<file path="src/rtl/msk_aes_rcon_sched_pkg.sv">
// rtl/msk_aes_rcon_sched_pkg.sv - key-mode encodings, schedule tables, GF(2^8) helpers, FSM states
package msk_aes_rcon_sched_pkg;

  typedef enum logic [1:0] {
    KM_128 = 2'b00,
    KM_192 = 2'b01,
    KM_256 = 2'b10,
    KM_RSV = 2'b11
  } key_mode_e;

  typedef enum logic {
    ST_IDLE = 1'b0,
    ST_RUN  = 1'b1
  } state_e;

  localparam logic [7:0] RCON_FIRST = 8'h01;

  // Number of round constants consumed by each key size.
  function automatic logic [3:0] rcon_count(key_mode_e km);
    case (km)
      KM_192:  rcon_count = 4'd8;
      KM_256:  rcon_count = 4'd7;
      default: rcon_count = 4'd10;
    endcase
  endfunction

  function automatic logic [7:0] rcon_final(key_mode_e km);
    case (km)
      KM_192:  rcon_final = 8'h80;
      KM_256:  rcon_final = 8'h40;
      default: rcon_final = 8'h36;
    endcase
  endfunction

  function automatic logic [7:0] xtime(logic [7:0] x);
    xtime = x[7] ? ((x << 1) ^ 8'h1b) : (x << 1);
  endfunction

  function automatic logic [7:0] xtime_inv(logic [7:0] x);
    xtime_inv = x[0] ? (((x ^ 8'h1b) >> 1) | 8'h80) : (x >> 1);
  endfunction

endpackage

</file>
<file path="src/rtl/msk_aes_rcon_sched_if.sv">
// rtl/msk_aes_rcon_sched_if.sv - control and share bus of the round-constant sequencer
interface msk_aes_rcon_sched_if #(
  parameter int d     = 2,
  parameter int CNT_W = 4
);
  logic             start;
  logic [1:0]       key_mode;
  logic             inverse;
  logic             update;
  logic             mask_rcon;
  logic [8*d-1:0]   sh_rcon;
  logic             busy;
  logic             last;
  logic [CNT_W-1:0] step_idx;
  logic             mode_err;

  modport master (
    output start, key_mode, inverse, update, mask_rcon,
    input  sh_rcon, busy, last, step_idx, mode_err
  );

  modport slave (
    input  start, key_mode, inverse, update, mask_rcon,
    output sh_rcon, busy, last, step_idx, mode_err
  );
endinterface

</file>
<file path="src/rtl/msk_aes_rcon_sched_cst.sv">
// rtl/msk_aes_rcon_sched_cst.sv - constant d-share sharing (x, 0, ..., 0); consumes no randomness
module msk_aes_rcon_sched_cst #(
  parameter int d     = 2,
  parameter int count = 8
) (
  input  logic [count-1:0]   x,
  output logic [count*d-1:0] sh
);
  always_comb begin
    sh            = '0;
    sh[count-1:0] = x;
  end
endmodule

</file>
<file path="src/rtl/msk_aes_rcon_sched.sv">
// rtl/msk_aes_rcon_sched.sv - masked AES rcon sequencer, forward or inverse, for 128/192/256 keys
module msk_aes_rcon_sched
  import msk_aes_rcon_sched_pkg::*;
#(
  parameter int d     = 2,
  parameter int CNT_W = 4
) (
  input logic                    clk,
  input logic                    rst_n,
  msk_aes_rcon_sched_if.slave    bus
);

  state_e           state_q, state_d;
  logic [7:0]       rcon_q, rcon_d;
  logic [CNT_W-1:0] step_q, step_d;
  key_mode_e        km_q, km_d;
  logic             inv_q, inv_d;
  logic             err_q, err_d;
  logic [CNT_W-1:0] step_last;
  logic [7:0]       rcon_gated;
  logic [8*d-1:0]   sh;

  assign step_last = CNT_W'(rcon_count(km_q) - 4'd1);

  always_ff @(posedge clk or negedge rst_n) begin
    if (!rst_n) begin
      state_q <= ST_IDLE;
      rcon_q  <= RCON_FIRST;
      step_q  <= '0;
      km_q    <= KM_128;
      inv_q   <= 1'b0;
      err_q   <= 1'b0;
    end else begin
      state_q <= state_d;
      rcon_q  <= rcon_d;
      step_q  <= step_d;
      km_q    <= km_d;
      inv_q   <= inv_d;
      err_q   <= err_d;
    end
  end

  // A start while running restarts the schedule; a reserved mode aborts to idle.
  always_comb begin
    state_d = state_q;
    rcon_d  = rcon_q;
    step_d  = step_q;
    km_d    = km_q;
    inv_d   = inv_q;
    err_d   = err_q;
    if (bus.start) begin
      if (key_mode_e'(bus.key_mode) == KM_RSV) begin
        state_d = ST_IDLE;
        rcon_d  = RCON_FIRST;
        step_d  = '0;
        err_d   = 1'b1;
      end else begin
        state_d = ST_RUN;
        km_d    = key_mode_e'(bus.key_mode);
        inv_d   = bus.inverse;
        rcon_d  = bus.inverse ? rcon_final(key_mode_e'(bus.key_mode)) : RCON_FIRST;
        step_d  = '0;
        err_d   = 1'b0;
      end
    end else if (state_q == ST_RUN && bus.update) begin
      if (step_q == step_last) begin
        state_d = ST_IDLE;
        rcon_d  = RCON_FIRST;
        step_d  = '0;
      end else begin
        rcon_d  = inv_q ? xtime_inv(rcon_q) : xtime(rcon_q);
        step_d  = step_q + CNT_W'(1);
      end
    end
  end

  assign bus.busy     = (state_q == ST_RUN);
  assign bus.last     = bus.busy & (step_q == step_last);
  assign bus.step_idx = step_q;
  assign bus.mode_err = err_q;
  assign rcon_gated   = rcon_q & {8{bus.mask_rcon & bus.busy}};

  (* keep_hierarchy = "yes" *)
  msk_aes_rcon_sched_cst #(
    .d     (d),
    .count (8)
  ) u_cst (
    .x  (rcon_gated),
    .sh (sh)
  );

  assign bus.sh_rcon = sh;

endmodule

</file>
<file path="src/flat_wrapper.sv">
// flat-port wrapper written by rule: the top's interface ports become plain ports
module msk_aes_rcon_sched_flat import msk_aes_rcon_sched_pkg::*;
#(
  parameter int d     = 2,
  parameter int CNT_W = 4
)
  (clk, rst_n, bus_start, bus_key_mode, bus_inverse, bus_update, bus_mask_rcon, bus_sh_rcon, bus_busy, bus_last, bus_step_idx, bus_mode_err);
  msk_aes_rcon_sched_if #(.d(d), .CNT_W(CNT_W)) bus_i ();
  input logic clk;
  input logic rst_n;
  input wire logic [$bits(bus_i.start)-1:0] bus_start;
  input wire logic [$bits(bus_i.key_mode)-1:0] bus_key_mode;
  input wire logic [$bits(bus_i.inverse)-1:0] bus_inverse;
  input wire logic [$bits(bus_i.update)-1:0] bus_update;
  input wire logic [$bits(bus_i.mask_rcon)-1:0] bus_mask_rcon;
  output wire logic [$bits(bus_i.sh_rcon)-1:0] bus_sh_rcon;
  output wire logic [$bits(bus_i.busy)-1:0] bus_busy;
  output wire logic [$bits(bus_i.last)-1:0] bus_last;
  output wire logic [$bits(bus_i.step_idx)-1:0] bus_step_idx;
  output wire logic [$bits(bus_i.mode_err)-1:0] bus_mode_err;
  assign bus_i.start = bus_start;
  assign bus_i.key_mode = bus_key_mode;
  assign bus_i.inverse = bus_inverse;
  assign bus_i.update = bus_update;
  assign bus_i.mask_rcon = bus_mask_rcon;
  assign bus_sh_rcon = bus_i.sh_rcon;
  assign bus_busy = bus_i.busy;
  assign bus_last = bus_i.last;
  assign bus_step_idx = bus_i.step_idx;
  assign bus_mode_err = bus_i.mode_err;
  msk_aes_rcon_sched #(.d(d), .CNT_W(CNT_W)) u_core (.clk(clk), .rst_n(rst_n), .bus(bus_i));
endmodule
</file>
<file path="config.mk">
export PLATFORM = ihp-sg13g2
export DESIGN_NAME = msk_aes_rcon_sched_flat
export DESIGN_NICKNAME = d
export VERILOG_FILES = /design/src/rtl/msk_aes_rcon_sched_pkg.sv /design/src/rtl/msk_aes_rcon_sched_if.sv /design/src/rtl/msk_aes_rcon_sched_cst.sv /design/src/rtl/msk_aes_rcon_sched.sv /design/src/flat_wrapper.sv
export SDC_FILE = /design/constraint.sdc
export NUM_CORES = 1
export LEC_CHECK = 0
export ABC_AREA = 1
export BUFFER_PORTS_ARGS = -buffer_cell sg13g2_buf_4
export CORE_UTILIZATION = 50
export CTS_BUF_LIST = sg13g2_buf_8
export DETAILED_ROUTE_END_ITERATION = 10
export GPL_TIMING_DRIVEN = 0
export PLACE_DENSITY_LB_ADDON = 0.12
export SETUP_SLACK_MARGIN = 0.2
export SLEW_MARGIN = 20
export SYNTH_ARGS = -nofsm -noshare
export SYNTH_HDL_FRONTEND = slang
export SYNTH_SLANG_ARGS = --single-unit
</file>
<file path="constraint.sdc">
create_clock -name clk -period 0.9 [get_ports clk]
set_input_delay 0.27 -clock clk [delete_from_list [all_inputs] [get_ports clk]]
set_output_delay 0.27 -clock clk [all_outputs]
set_load 0.01 [all_outputs]
</file>
Word-level counts from Yosys, hierarchy flattened
Cells that the tools add are included.
- register bits: 17
- output and inout bits: 23
- logic and storage cells: 43
- $add $sub $neg: 2
- equality and inequality tests: 6
- mux-type cells: 18
- bitwise operators: 6
- reduce and logical (&&, ||, !) cells: 5
- operators by type and width (kind ; number):
    8-bit two-way mux ; 7
    8-bit one-hot mux with 2 select lines ; 1
    4-bit two-way mux ; 3
    8-bit AND ; 1
    4-bit NOT ; 2
    4-bit one-hot mux with 2 select lines ; 1
    2-bit == test, second input constant ; 3
    1-bit two-way mux ; 5
    5-bit two-way mux ; 1
    4-bit by 1-bit adder with 4-bit output, second input constant ; 1
    2-bit by 1-bit == test with 1-bit output, second input constant ; 2
    4-bit == test ; 1
    2-bit AND reduction ; 2
    2-bit nonzero test ; 2
    4-bit by 1-bit subtractor with 4-bit output, second input constant ; 1
    1-bit AND ; 2
    1-bit logical AND ; 1
    1-bit NOT ; 1

Logic depth before layout (Yosys ltp)
Gate-level depths: netlist of the first run.
- word-level depth: 7
- gate-level depth with buffers: 10
- depth with buffers taken out: 10

Cells and area by module
Netlist of the first run, hierarchy kept.
- by module, submodules not included (module ; times used ; cells each ; area each (sq um) ; sequential area each (sq um)):
    msk_aes_rcon_sched_flat ; 1 ; 148 ; 1912.3 ; 832.8
    msk_aes_rcon_sched_cst ; 1 ; 17 ; 123.4 ; 0.0

Worst setup path before layout of the first run
Ideal clock, no wire load.
- path kind: register to output
- from: reg u_core.step_q[2], in the netlist u_core.bus.step_idx[2]
- to: out bus_last
- arrival: 0.663 ns
- data required time: 0.630 ns
- path slack: -0.033 ns
- cell stages (with the launch flop): 6
- buffers on the path: 0
- path through: dfrbpq_1 nor2b_1 nand2_1 nand2_1 nand2_2 nor2b_1
- cells in the longest elaborated chain, start to end: 2
- ends and longest elaborated chain (item ; RTL line ; source):
    start: declaration ; msk_aes_rcon_sched.sv:15 ; logic [CNT_W-1:0] step_q, step_d;
    start signal: assignment ; msk_aes_rcon_sched.sv:36 ; step_q <= step_d;
    4-bit == test ; msk_aes_rcon_sched.sv:78 ; assign bus.last = bus.busy & (step_q == step_last);
    1-bit AND ; msk_aes_rcon_sched.sv:78 ;
    end: declaration ; flat_wrapper.sv:18 ; output wire logic [$bits(bus_i.last)-1:0] bus_last;
Every way passes these cells.

Worst setup path after layout of the first run
- from: reg u_core.step_q[0], in the netlist u_core.bus.step_idx[0]
- to: reg u_core.rcon_q[7]
- cells in the longest elaborated chain, start to end: 4
- ends and longest elaborated chain (item ; RTL line ; source):
    4-bit == test ; msk_aes_rcon_sched.sv:66 ; if (step_q == step_last) begin
    8-bit two-way mux ; msk_aes_rcon_sched.sv:66 ;
    8-bit two-way mux ; msk_aes_rcon_sched.sv:65 ; end else if (state_q == ST_RUN && bus.update) begin
    8-bit two-way mux ; msk_aes_rcon_sched.sv:51 ; if (bus.start) begin
    end signal: assignment ; msk_aes_rcon_sched.sv:35 ; rcon_q <= rcon_d;
    end: declaration ; msk_aes_rcon_sched.sv:14 ; logic [7:0] rcon_q, rcon_d;
Every way passes these cells. The select of a mux whose other input is x is not followed.
A chain may end at the register's enable or synchronous reset.

==> flow_metrics.py, run 1 <==
metrics = {
    "run_status": {
        "status": "complete, but fails checks",
        "failed_checks": "negative setup slack",
    },
    "route": {
        "viasPerCell": 5.588,
        "postRouteAntennaNets": 0,
        "wl_per_cell_um": 21.41,
        "drc": 0,
        "vias": 1274,
        "route.metal4.wl_um": 411,
        "metal3_length_mm": 2.176,
        "drt-initial-drc-count": 81,
        "wl_mm": 4.881,
        "wl_metal2_mm": 2.294,
        "drt_pass1_iterations": 4,
    },
    "floorplanning": {
        "dieArea_sq_um": 9763,
        "taps": 0,
        "num_io_pins": 31,
        "die_width_um": 98.81,
        "die_height_um": 98.81,
        "fp-row-count": 16,
        "core_area_sq_um": 3832,
        "start_util_pct": 53.13,
    },
    "layout": {
        "layout_common_cells": "26 x nand2_1, 25 x buf_8, 22 x buf_1",
        "nFillCells": 145,
        "area_delta_synth_final_pct": 52.41,
        "layout-drive-gt1-share_pct": 37.72,
        "multi_input_area_sq_um": 978.0,
        "layout.nets": 235,
        "seqCellArea_sq_um": 847.3,
        "final_common_cell": "nand2_1",
        "utilization_pct": 80.97,
        "n_antenna_cell": 0,
    },
    "sta": {
        "rsz0062_at_grt": "yes",
        "finalSetupTns_ns": -2.403,
        "finClkSkew_ns": 0.002191,
        "setup_slack_ns": -0.3038,
        "min_period_over_period_pct": 133.8,
        "finalHoldViolCount": 0,
        "setup_viol": 20,
        "slew_headroom_pct": 91.76,
        "fmax_mhz": 830.7,
        "fanout_violations": 0,
        "whs_ns": 0.2906,
        "min_period_ns": 1.204,
        "maxSlewViolCount": 0,
        "worstMarginPinSlew_ns": 0.2065,
    },
    "setup_path": {
        "cp_cell_sequence": "nand2_1 -> inv_1 -> nand2_1 -> nand2_1 -> nor2_2 -> nand2_2 -> buf_1 -> buf_1 -> buf_1 -> buf_1 -> buf_1 -> buf_2 -> nand3_1 -> a21oi_1",
        "cp_data_arrival_time_ns": 1.22,
        "setup.worst_path.class": "flip-flop to flip-flop",
        "setup.worst_path.start_class": "flip-flop",
        "cp-end-kind": "flip-flop",
        "max_stage_delay_ns": 0.22,
        "crit_required_ns": 0.92,
        "critPathMaxFanout": 4,
        "crit_path_top_delay_cell": "dfrbpq_2",
        "crit_path_frequent_cell": "buf_1",
    },
    "clock_network": {
        "clk_pin_slew_ns": 0.02,
        "insertion_delay_ns": 0.14,
        "holdBufCountCts": 0,
        "cts-root-buf": "buf_8",
        "clock_sinks": 17,
        "cts_max_level": 2,
        "cts_buffers": 5,
        "cts_tree": "done",
        "cts_buffer_depth": 2,
    },
    "pwr": {
        "p_int_mw": 2.003,
        "p_comb_share_pct": 27.9,
        "power_mw": 2.657,
        "p_per_area_nw_per_um2": 856.3,
        "p_sw_share_pct": 24.59,
        "switchingPower_uw": 653.2,
        "seqPwrFrac_pct": 47.8,
        "leakagePower_nw": 80.46,
        "pwr-share-clk_pct": 24.2,
        "ir_worst_vdd_v": 0.006304,
    },
    "placement": {
        "dpl.hpwl_mm": 3.298,
        "gp_congestion": 0.5115,
        "numPortBuffers": 22,
    },
    "yosys": {
        "synth.cell_area_sq_um": 2036,
        "ys_seq_elements": 17,
        "avgSynthCellArea_sq_um": 12.34,
        "yosysWarnings": 2,
        "ys_seq_area_share_pct": 40.91,
        "synth_cell_type_count": 21,
        "netlist_instances": 165,
    },
    "grt": {
        "grt_max_degree": 9,
        "grt_overflow": 0,
        "grt_antenna_before_repair": 0,
        "grt_pass1_vias": 1222,
        "grt_pass1_wl_mm": 7.437,
        "grt_usage_pct": 7.333,
    },
    "hold_path": {
        "hold_path_class": "flip-flop to flip-flop",
    },
    "job": {
        "maxCapViolCount": 0,
    },
}
[layer usage]
metal | GRT usage (%) | vias to the layer above | share of wire [%]
Metal5 | 0 | - | 0
Metal2 | 18.53 | 580 | 47
Metal1 | - | 632 | -
Metal4 | 0 | 0 | 8.4
Metal3 | 11.65 | 62 | 45
[final cells by class]
cell class | count | area share [%]
flip-flops and latches | 17 | 27.31
inverters | 21 | 4.094
plain buffers | 20 | 6.257
repair buffers | 48 | 24.62
tie cells | 8 | 1.871
multi-input cells | 106 | 31.52
clock inverters | 3 | 0.5263
clock buffers | 5 | 3.801
[power by group through the flow]
stage | logic [mW] | registers (mW) | clock network (mW)
floorplan | 0.355 | 1.25 | 0
global route | 0.811 | 1.28 | 0.691
global placement | 0.531 | 1.26 | 0
CTS | 0.681 | 1.26 | 0.656
finish | 0.741 | 1.27 | 0.644
detailed placement | 0.548 | 1.27 | 0
[cell usage after synthesis]
cell       n  area (sq um)
buf_1     18         130.6
nor2_2     1         10.89
nand4_1    1         10.89
a21oi_1   15         136.1
nand2_1   28         203.2
buf_2      2         18.14
and2_1     1         9.072
nor2b_1    4         36.29
a21oi_2    1         14.52
xnor2_1    6         87.09
a22oi_1    1         10.85
dfrbpq_1  17         832.8
inv_2      3         21.77
nand2b_1   1         9.072
nand2_2    5         54.43
nand3_1   11         99.79
tielo      1         7.258
inv_1     18         97.98
o21ai_1   10         90.72
nor2_1    20         145.2
nor3_1     1         9.072
[flip-flops by register name, summed over array words and instances, names as in the netlist]
signal / count
u_core.bus.busy: 1
u_core.inv_q: 1
u_core.km_q: 2
u_core.rcon_q: 8
u_core.bus.step_idx: 4
u_core.bus.mode_err: 1
[metrics by stage]
step	cell area (sq um)	worst slack (ns)	instances
after floorplan	2141	0.02226	172
after global placement	2460	-0.1456	194
after detailed placement	2504	-0.2198	200
after CTS	2987	-0.2659	227
after global routing	3103	-0.4326	228
final	3103	-0.3038	228
[cells by family (layout without fill, tap and decap cells)]
family,Yosys count,in the layout,synth area share [%]
compound gates,27,27,12.39
xor+xnor,6,6,4.278
buf+inv,41,97,13.19
flops,17,17,40.91
other cells,1,8,0.3565
simple gates,73,73,28.88
[final timing paths]
kind | startpoint | endpoint | slack [ns] | cells past startpoint
max | u_core.bus.step_idx[0]$_DFFE_PN0P_ | u_core.rcon_q[7]$_DFFE_PN0P_ | -0.30 | 14
min | u_core.bus.mode_err$_DFFE_PN0P_ | u_core.bus.mode_err$_DFFE_PN0P_ | 0.29 | 2
max reg2reg | u_core.bus.step_idx[0]$_DFFE_PN0P_ | u_core.rcon_q[7]$_DFFE_PN0P_ | -0.30 | 14
min reg2reg | u_core.bus.mode_err$_DFFE_PN0P_ | u_core.bus.mode_err$_DFFE_PN0P_ | 0.29 | 2
max in group asynchronous | rst_n | u_core.km_q[0]$_DFFE_PN0P_ | 0.24 | 3
min in group asynchronous | rst_n | u_core.rcon_q[6]$_DFFE_PN0P_ | 0.31 | 1
[repair_timing]
| item | in CTS | in global routing |
|---|---|---|
| resized for setup | 36 | 15 |
| endpoints found under the setup margin | 36 | 29 |
| pin swaps | 13 | 7 |
| setup buffers | 19 | 1 |
[critical path, delay by kind of cell, from the launching register on]
| family | cells | cell delay [ns] |
|---|---|---|
| AO/OA/AOI/OAI | 1 | 0.07 |
| AND/OR/NAND/NOR | 6 | 0.36 |
| flip-flops | 1 | 0.22 |
| buffers and inverters | 7 | 0.44 |
No activity file was read; power rests on OpenSTA's default activity.
==> inputs of run 2 (changes only) <==
--- a/config.mk
+++ b/config.mk
@@ -6,13 +6,16 @@
 export NUM_CORES = 1
 export LEC_CHECK = 0
 export ABC_AREA = 1
+export ABC_CLOCK_PERIOD_IN_PS = 900
 export BUFFER_PORTS_ARGS = -buffer_cell sg13g2_buf_4
+export CORE_MARGIN = 20
 export CORE_UTILIZATION = 50
 export CTS_BUF_LIST = sg13g2_buf_8
 export DETAILED_ROUTE_END_ITERATION = 10
 export GPL_TIMING_DRIVEN = 0
 export PLACE_DENSITY_LB_ADDON = 0.12
 export SETUP_SLACK_MARGIN = 0.2
+export SKIP_LAST_GASP = 1
 export SLEW_MARGIN = 20
 export SYNTH_ARGS = -nofsm -noshare
 export SYNTH_HDL_FRONTEND = slang
==> run 2 against run 1 <==
  * The flow still finishes with violations (negative setup slack)
  * Combinational power increased by 8.4%
  * Worst hold slack improved by 0.023 ns
  * Sequential share of layout area decreased by 1.0 points
  * Clock power increased by 2%
  * Register-to-register slack about the same
  * Cell count is 5.3% higher
==> flow_metrics.py, run 2 (same netlist as run 1, synthesis figures left out) <==
metrics = {
    "layout": {
        "layout_common_cells": "32 x buf_1, 26 x buf_8, 24 x nand2_1",
        "seqCellArea_sq_um": 849.1,
        "largest_register_ffs": 8,
        "largest-register": "u_core.rcon_q",
        "nFillCells": 139,
        "final_common_cell": "buf_1",
        "multi_input_area_sq_um": 990.7,
        "layout-drive-gt1-share_pct": 37.92,
        "layout.nets": 247,
        "area_delta_synth_final_pct": 58.73,
        "final_cells": 240,
        "n_antenna_cell": 0,
    },
    "hold_path": {
        "hold_start": "u_core.bus.mode_err$_DFFE_PN0P_",
        "hold_path_class": "flip-flop to flip-flop",
    },
    "clock_network": {
        "cts-root-buf": "buf_8",
        "cts_buffer_depth": 2,
        "clk_pin_slew_ns": 0.02,
        "cts_tree": "done",
        "holdBufCountCts": 0,
        "cts_buffers": 5,
        "cts_max_level": 2,
        "clock_sinks": 17,
        "insertion_delay_ns": 0.14,
    },
    "setup_path": {
        "crit_required_ns": 0.63,
        "crit_path_top_delay_cell": "dfrbpq_2",
        "cp-startpoint": "u_core.km_q[1]$_DFFE_PN0P_",
        "reg2reg_from": "u_core.km_q[1]$_DFFE_PN0P_",
        "cp-end-kind": "primary output",
        "cp_data_arrival_time_ns": 0.94,
        "setup.worst_path.start_class": "flip-flop",
        "critPathMaxFanout": 3,
        "cp_cell_sequence": "xnor2_1 -> nand2_1 -> nand2_2 -> nand2_2 -> buf_8 -> nor2b_2 -> buf_8",
        "max_stage_delay_ns": 0.20,
        "setup.worst_path.class": "flip-flop to primary output",
    },
    "route": {
        "wl_mm": 5.497,
        "viasPerCell": 5.458,
        "drt-initial-drc-count": 112,
        "drt_pass1_iterations": 4,
        "drc": 0,
        "vias": 1310,
        "wl_per_cell_um": 22.90,
        "postRouteAntennaNets": 0,
    },
    "sta": {
        "slew_headroom_pct": 90.01,
        "setup_viol": 21,
        "maxSlewViolCount": 0,
        "finClkSkew_ns": 0.003762,
        "whs_ns": 0.3137,
        "finalHoldViolCount": 0,
        "setup_slack_ns": -0.3083,
        "worstMarginPinSlew_ns": 0.2505,
        "rsz0062_at_grt": "yes",
        "min_period_over_period_pct": 134.3,
        "fanout_violations": 0,
        "fmax_mhz": 827.6,
        "min_period_ns": 1.208,
    },
    "job": {
        "maxCapViolCount": 0,
    },
    "placement": {
        "numPortBuffers": 22,
        "dpl.hpwl_mm": 3.281,
        "gp_congestion": 0.4962,
        "dp.cells": 200,
    },
    "pwr": {
        "p_sw_share_pct": 25.30,
        "p_comb_share_pct": 29.4,
        "leakagePower_nw": 72.17,
        "pwr-share-clk_pct": 24.1,
        "p_int_mw": 2.040,
        "switchingPower_uw": 690.9,
        "p_per_area_nw_per_um2": 845.2,
        "ir_worst_vdd_v": 0.008058,
        "seqPwrFrac_pct": 46.5,
    },
    "run_status": {
        "failed_checks": "negative setup slack",
        "status": "complete, but fails checks",
    },
    "grt": {
        "grt_usage_pct": 7.032,
        "grt_overflow": 0,
        "grt_antenna_before_repair": 0,
        "grt_pass1_vias": 1293,
        "grt_max_degree": 9,
        "grt_pass1_wl_mm": 8.208,
    },
    "floorplanning": {
        "start_util_pct": 53.13,
        "dieArea_sq_um": 10780,
        "core_area_sq_um": 3832,
        "die_width_um": 103.8,
        "taps": 0,
        "die_height_um": 103.8,
        "fp-row-count": 16,
        "num_io_pins": 31,
    },
}
==> run 2: cell count changes in the layout (fill, tap and decap cells not counted), moves of 2 or more <==
cell,change
buf_1,+10
buf_4,+2
nand2_1,-2
nand2_2,+2
==> run 2: final cells by class <==
class                   instances  share of cell area, %
plain buffers                  20                  5.559
inverters                      21                  3.874
clock buffers                   5                  3.650
flip-flops and latches         17                  26.28
repair buffers                 60                  27.68
clock inverters                 3                 0.5053
tie cells                       8                  1.797
multi-input cells             106                  30.66
==> run 2: worst paths after layout <==
kind                                                    to  slack (ns)  cells after the start
setup / recovery                                  bus_last       -0.31                      7
hold / removal             u_core.bus.mode_err$_DFFE_PN0P_        0.31                      2
setup reg to reg                u_core.km_q[1]$_DFFE_PN0P_       -0.31                     14
hold reg to reg            u_core.bus.mode_err$_DFFE_PN0P_        0.31                      2
max in group asynchronous       u_core.km_q[1]$_DFFE_PN0P_        0.23                      3
min in group asynchronous     u_core.rcon_q[3]$_DFFE_PN0P_        0.32                      1
==> run 2: what timing repair did <==
action                                  CTS  global route
setup buffers                            29             3
endpoints found under the setup margin   37            40
pin swaps                                15             9
resized for setup                        38            20
==> run 2: through the flow <==
step	setup TNS, ns	power, mW	cell area (sq um)	setup WS, ns	util (%)
floorplan	0	1.609	2141	0.02226	-
global placement	-1.000	1.794	2460	-0.1459	64.20
detailed placement	-3.695	1.815	2504	-0.2263	65.34
CTS	-2.543	2.626	3084	-0.2686	80.49
global route	-3.914	2.840	3231	-0.3911	84.33
finish	-2.829	2.731	3231	-0.3083	84.33
==> run 2: metal layers <==
layer	part of all wire [%]	vias to the layer above	wire length, um	GRT usage [%]
Metal5	0	-	0	0
Metal2	53	586	2892	18.62
Metal1	-	655	-	-
Metal3	39	69	2149	10.24
Metal4	8.3	0	455	0.4554
==> run 2: power groups by stage <==
stage	clock network [mW]	registers [mW]	logic, mW
2_1_floorplan	0	1.25	0.355
3_3_place_gp	0	1.26	0.532
3_5_place_dp	0	1.27	0.548
4_1_cts	0.659	1.26	0.708
5_1_grt	0.700	1.28	0.861
6_report	0.659	1.27	0.803
==> run 2: critical path, delay by kind of cell, from the launching register on <==
kind	cells	cell delay, ns
buf+inv	2	0.18
simple gates	4	0.29
flops	1	0.20
xor+xnor	1	0.12
==> inputs of run 3 (changes only) <==
--- a/config.mk
+++ b/config.mk
@@ -10,7 +10,7 @@
 export BUFFER_PORTS_ARGS = -buffer_cell sg13g2_buf_4
 export CORE_MARGIN = 20
 export CORE_UTILIZATION = 50
-export CTS_BUF_LIST = sg13g2_buf_8
+export CTS_BUF_LIST = sg13g2_buf_2 sg13g2_buf_4 sg13g2_buf_8
 export DETAILED_ROUTE_END_ITERATION = 10
 export GPL_TIMING_DRIVEN = 0
 export PLACE_DENSITY_LB_ADDON = 0.12
==> run 3 against run 2 <==
  * Sequential share of layout area is essentially flat
  * Setup slack lost 0.12 ns
  * Worst hold slack lost 0.060 ns
  * Combinational power grew 4.7%
  * Critical path depth grew 8
  * Critical endpoint is now u_core.km_q[1]$_DFFE_PN0P_
  * Highest routed layer unchanged
  * Largest power group unchanged
  * Clock skew grew 0.0067 ns
  * Register-to-register slack lost 0.12 ns
  * Final area is essentially flat
  * The run still ends with negative setup slack unresolved
  * Total power shrank 12%
  * Routed wire length is essentially flat
==> flow_metrics.py, run 3 (same netlist as run 1, synthesis figures left out) <==
metrics = {
    "setup_path": {
        "critPathMaxFanout": 3,
        "crit_required_ns": 0.97,
        "setup.worst_path.start_class": "flip-flop",
        "path_buf_inv": 14,
        "cp.depth": 15,
        "max_stage_delay_ns": 0.22,
        "setup.worst_path.class": "flip-flop to flip-flop",
        "crit_path_top_delay_cell": "dfrbpq_2",
        "crit_path_frequent_cell": "buf_1",
        "crit_family": "buffers and inverters",
        "rr_worst_depth": 15,
        "cp_cell_sequence": "inv_2 -> buf_1 -> buf_1 -> buf_1 -> buf_1 -> buf_1 -> buf_1 -> buf_1 -> buf_1 -> buf_2 -> buf_1 -> buf_1 -> buf_1 -> buf_1 -> a21oi_2",
        "cp_data_arrival_time_ns": 1.40,
        "cp-end-kind": "flip-flop",
    },
    "route": {
        "metal3_length_mm": 2.251,
        "route.metal4.wl_um": 525,
        "wl_per_cell_um": 22.09,
        "postRouteAntennaNets": 0,
        "drt-initial-drc-count": 119,
        "wl_mm": 5.500,
        "drt_pass1_iterations": 4,
        "viasPerCell": 5.514,
        "drc": 0,
        "wl_metal2_mm": 2.723,
        "vias": 1373,
    },
    "layout": {
        "nFillCells": 132,
        "layout_common_cells": "38 x buf_1, 25 x buf_2, 21 x buf_8",
        "layout.nets": 256,
        "fin_area_sq_um": 3230,
        "area_delta_synth_final_pct": 58.65,
        "n_antenna_cell": 0,
        "layout-drive-gt1-share_pct": 39.36,
        "multi_input_area_sq_um": 1009,
        "final_common_cell": "buf_1",
        "largest_register_ffs": 8,
        "seqCellArea_sq_um": 849.1,
        "largest-register": "u_core.rcon_q",
    },
    "sta": {
        "min_period_ns": 1.324,
        "fanout_violations": 0,
        "maxSlewViolCount": 0,
        "finClkSkew_ns": 0.01042,
        "setup_slack_ns": -0.4244,
        "whs_ns": 0.2537,
        "finalHoldViolCount": 0,
        "slew_headroom_pct": 90.46,
        "rsz0062_at_grt": "yes",
        "worstMarginPinSlew_ns": 0.2391,
        "fmax_mhz": 755.0,
        "setup_viol": 22,
        "min_period_over_period_pct": 147.2,
    },
    "placement": {
        "place_area_sq_um": 2504,
        "gp_congestion": 0.4962,
        "place_ws_ns": -0.2263,
        "dpl.hpwl_mm": 3.281,
        "numPortBuffers": 22,
    },
    "pwr": {
        "p_per_area_nw_per_um2": 746.0,
        "p_comb_share_pct": 34.9,
        "p_sw_share_pct": 27.44,
        "p_int_mw": 1.748,
        "seqPwrFrac_pct": 52.2,
        "pwr-share-clk_pct": 12.9,
        "ir_worst_vdd_v": 0.007536,
        "switchingPower_uw": 661.0,
        "leakagePower_nw": 73.35,
    },
    "grt": {
        "grt_pass1_wl_mm": 8.496,
        "grt_pass1_vias": 1324,
        "grt_usage_pct": 7.217,
        "grt_antenna_before_repair": 0,
        "grt_overflow": 0,
        "grt_max_degree": 9,
    },
    "clock_network": {
        "clk_pin_slew_ns": 0.05,
        "cts_buffer_depth": 2,
        "cts_tree": "done",
        "clock_sinks": 17,
        "cts_buffers": 5,
        "insertion_delay_ns": 0.20,
        "cts_max_level": 2,
        "cts-root-buf": "buf_2",
    },
    "floorplanning": {
        "num_io_pins": 31,
        "die_height_um": 103.8,
        "die_width_um": 103.8,
        "fp-row-count": 16,
        "start_util_pct": 53.13,
        "taps": 0,
        "dieArea_sq_um": 10780,
        "core_area_sq_um": 3832,
    },
    "hold_path": {
        "hold_path_class": "primary input to flip-flop",
        "min_path_cells": 3,
    },
    "run_status": {
        "failed_checks": "negative setup slack",
        "status": "complete, but fails checks",
    },
    "job": {
        "maxCapViolCount": 0,
    },
}
-- run 3: cell types whose count changed in the layout (fill, tap and decap cells not counted) --
cell,before,now
nand2_1,24,19
inv_1,18,19
buf_2,14,25
buf_1,32,38
nand2_2,9,14
buf_4,12,9
inv_2,6,5
buf_8,26,21
-- run 3: routing by layer --
layer	vias up	global-route usage [%]	part of all wire, %
Metal5	-	0	0
Metal2	611	19.76	50
Metal1	672	-	-
Metal4	0	0	9.5
Metal3	90	10.37	41
-- run 3: path summary, 6_finish.rpt --
| kind | start | end | slack [ns] |
|---|---|---|---|
| max in group asynchronous | rst_n | u_core.km_q[1]$_DFFE_PN0P_ | 0.26 |
| hold / removal | bus_inverse | u_core.inv_q$_DFFE_PN0P_ | 0.25 |
| setup / recovery | u_core.km_q[1]$_DFFE_PN0P_ | u_core.km_q[1]$_DFFE_PN0P_ | -0.42 |
| setup reg to reg | u_core.km_q[1]$_DFFE_PN0P_ | u_core.km_q[1]$_DFFE_PN0P_ | -0.42 |
| hold reg to reg | u_core.bus.step_idx[0]$_DFFE_PN0P_ | u_core.bus.step_idx[0]$_DFFE_PN0P_ | 0.33 |
| min in group asynchronous | rst_n | u_core.rcon_q[3]$_DFFE_PN0P_ | 0.26 |
-- run 3: stage by stage --
step                power [mW]  cells  utilization [%]  setup TNS (ns)
finish                   2.409    249            84.28          -3.607
global route             2.518    249            84.28          -5.143
CTS                      2.303    243            80.45          -3.283
detailed placement       1.815    200            65.34          -3.695
global placement         1.794    194            64.20          -1.000
floorplan                1.609    172                -               0
-- run 3: repair_timing --
item / CTS / global route
setup buffers: 35 / 6
pin swaps: 14 / 10
hold buffers: 0 / 0
resized for setup: 41 / 21
endpoints found under the hold margin: 0 / 0
setup endpoints to repair: 38 / 30
-- run 3: layout make-up --
type / count / share of cell area, %
Sequential cell: 17 / 26.29
Multi-Input combinational cell: 106 / 31.24
Tie cell: 8 / 1.798
Clock buffer: 5 / 1.404
Buffer: 20 / 5.562
Clock inverter: 3 / 0.5056
Timing Repair Buffer: 69 / 29.38
Inverter: 21 / 3.820
-- run 3: worst register-to-register path: stages (launching register included) --
cell and delay, ns:
dfrbpq_2 0.22, inv_2 0.04, buf_1 0.06, buf_1 0.06, buf_1 0.07, buf_1 0.07, buf_1 0.06, buf_1 0.07
buf_1 0.06, buf_1 0.07, buf_2 0.08, buf_1 0.08, buf_1 0.07, buf_1 0.07, buf_1 0.07, a21oi_2 0.06
-- run 3: power groups by stage --
stage | clock (mW) | sequential (mW) | combinational [mW]
2_1_floorplan | 0 | 1.25 | 0.355
3_3_place_gp | 0 | 1.26 | 0.532
3_5_place_dp | 0 | 1.27 | 0.548
4_1_cts | 0.314 | 1.25 | 0.741
5_1_grt | 0.346 | 1.27 | 0.906
6_report | 0.311 | 1.26 | 0.841
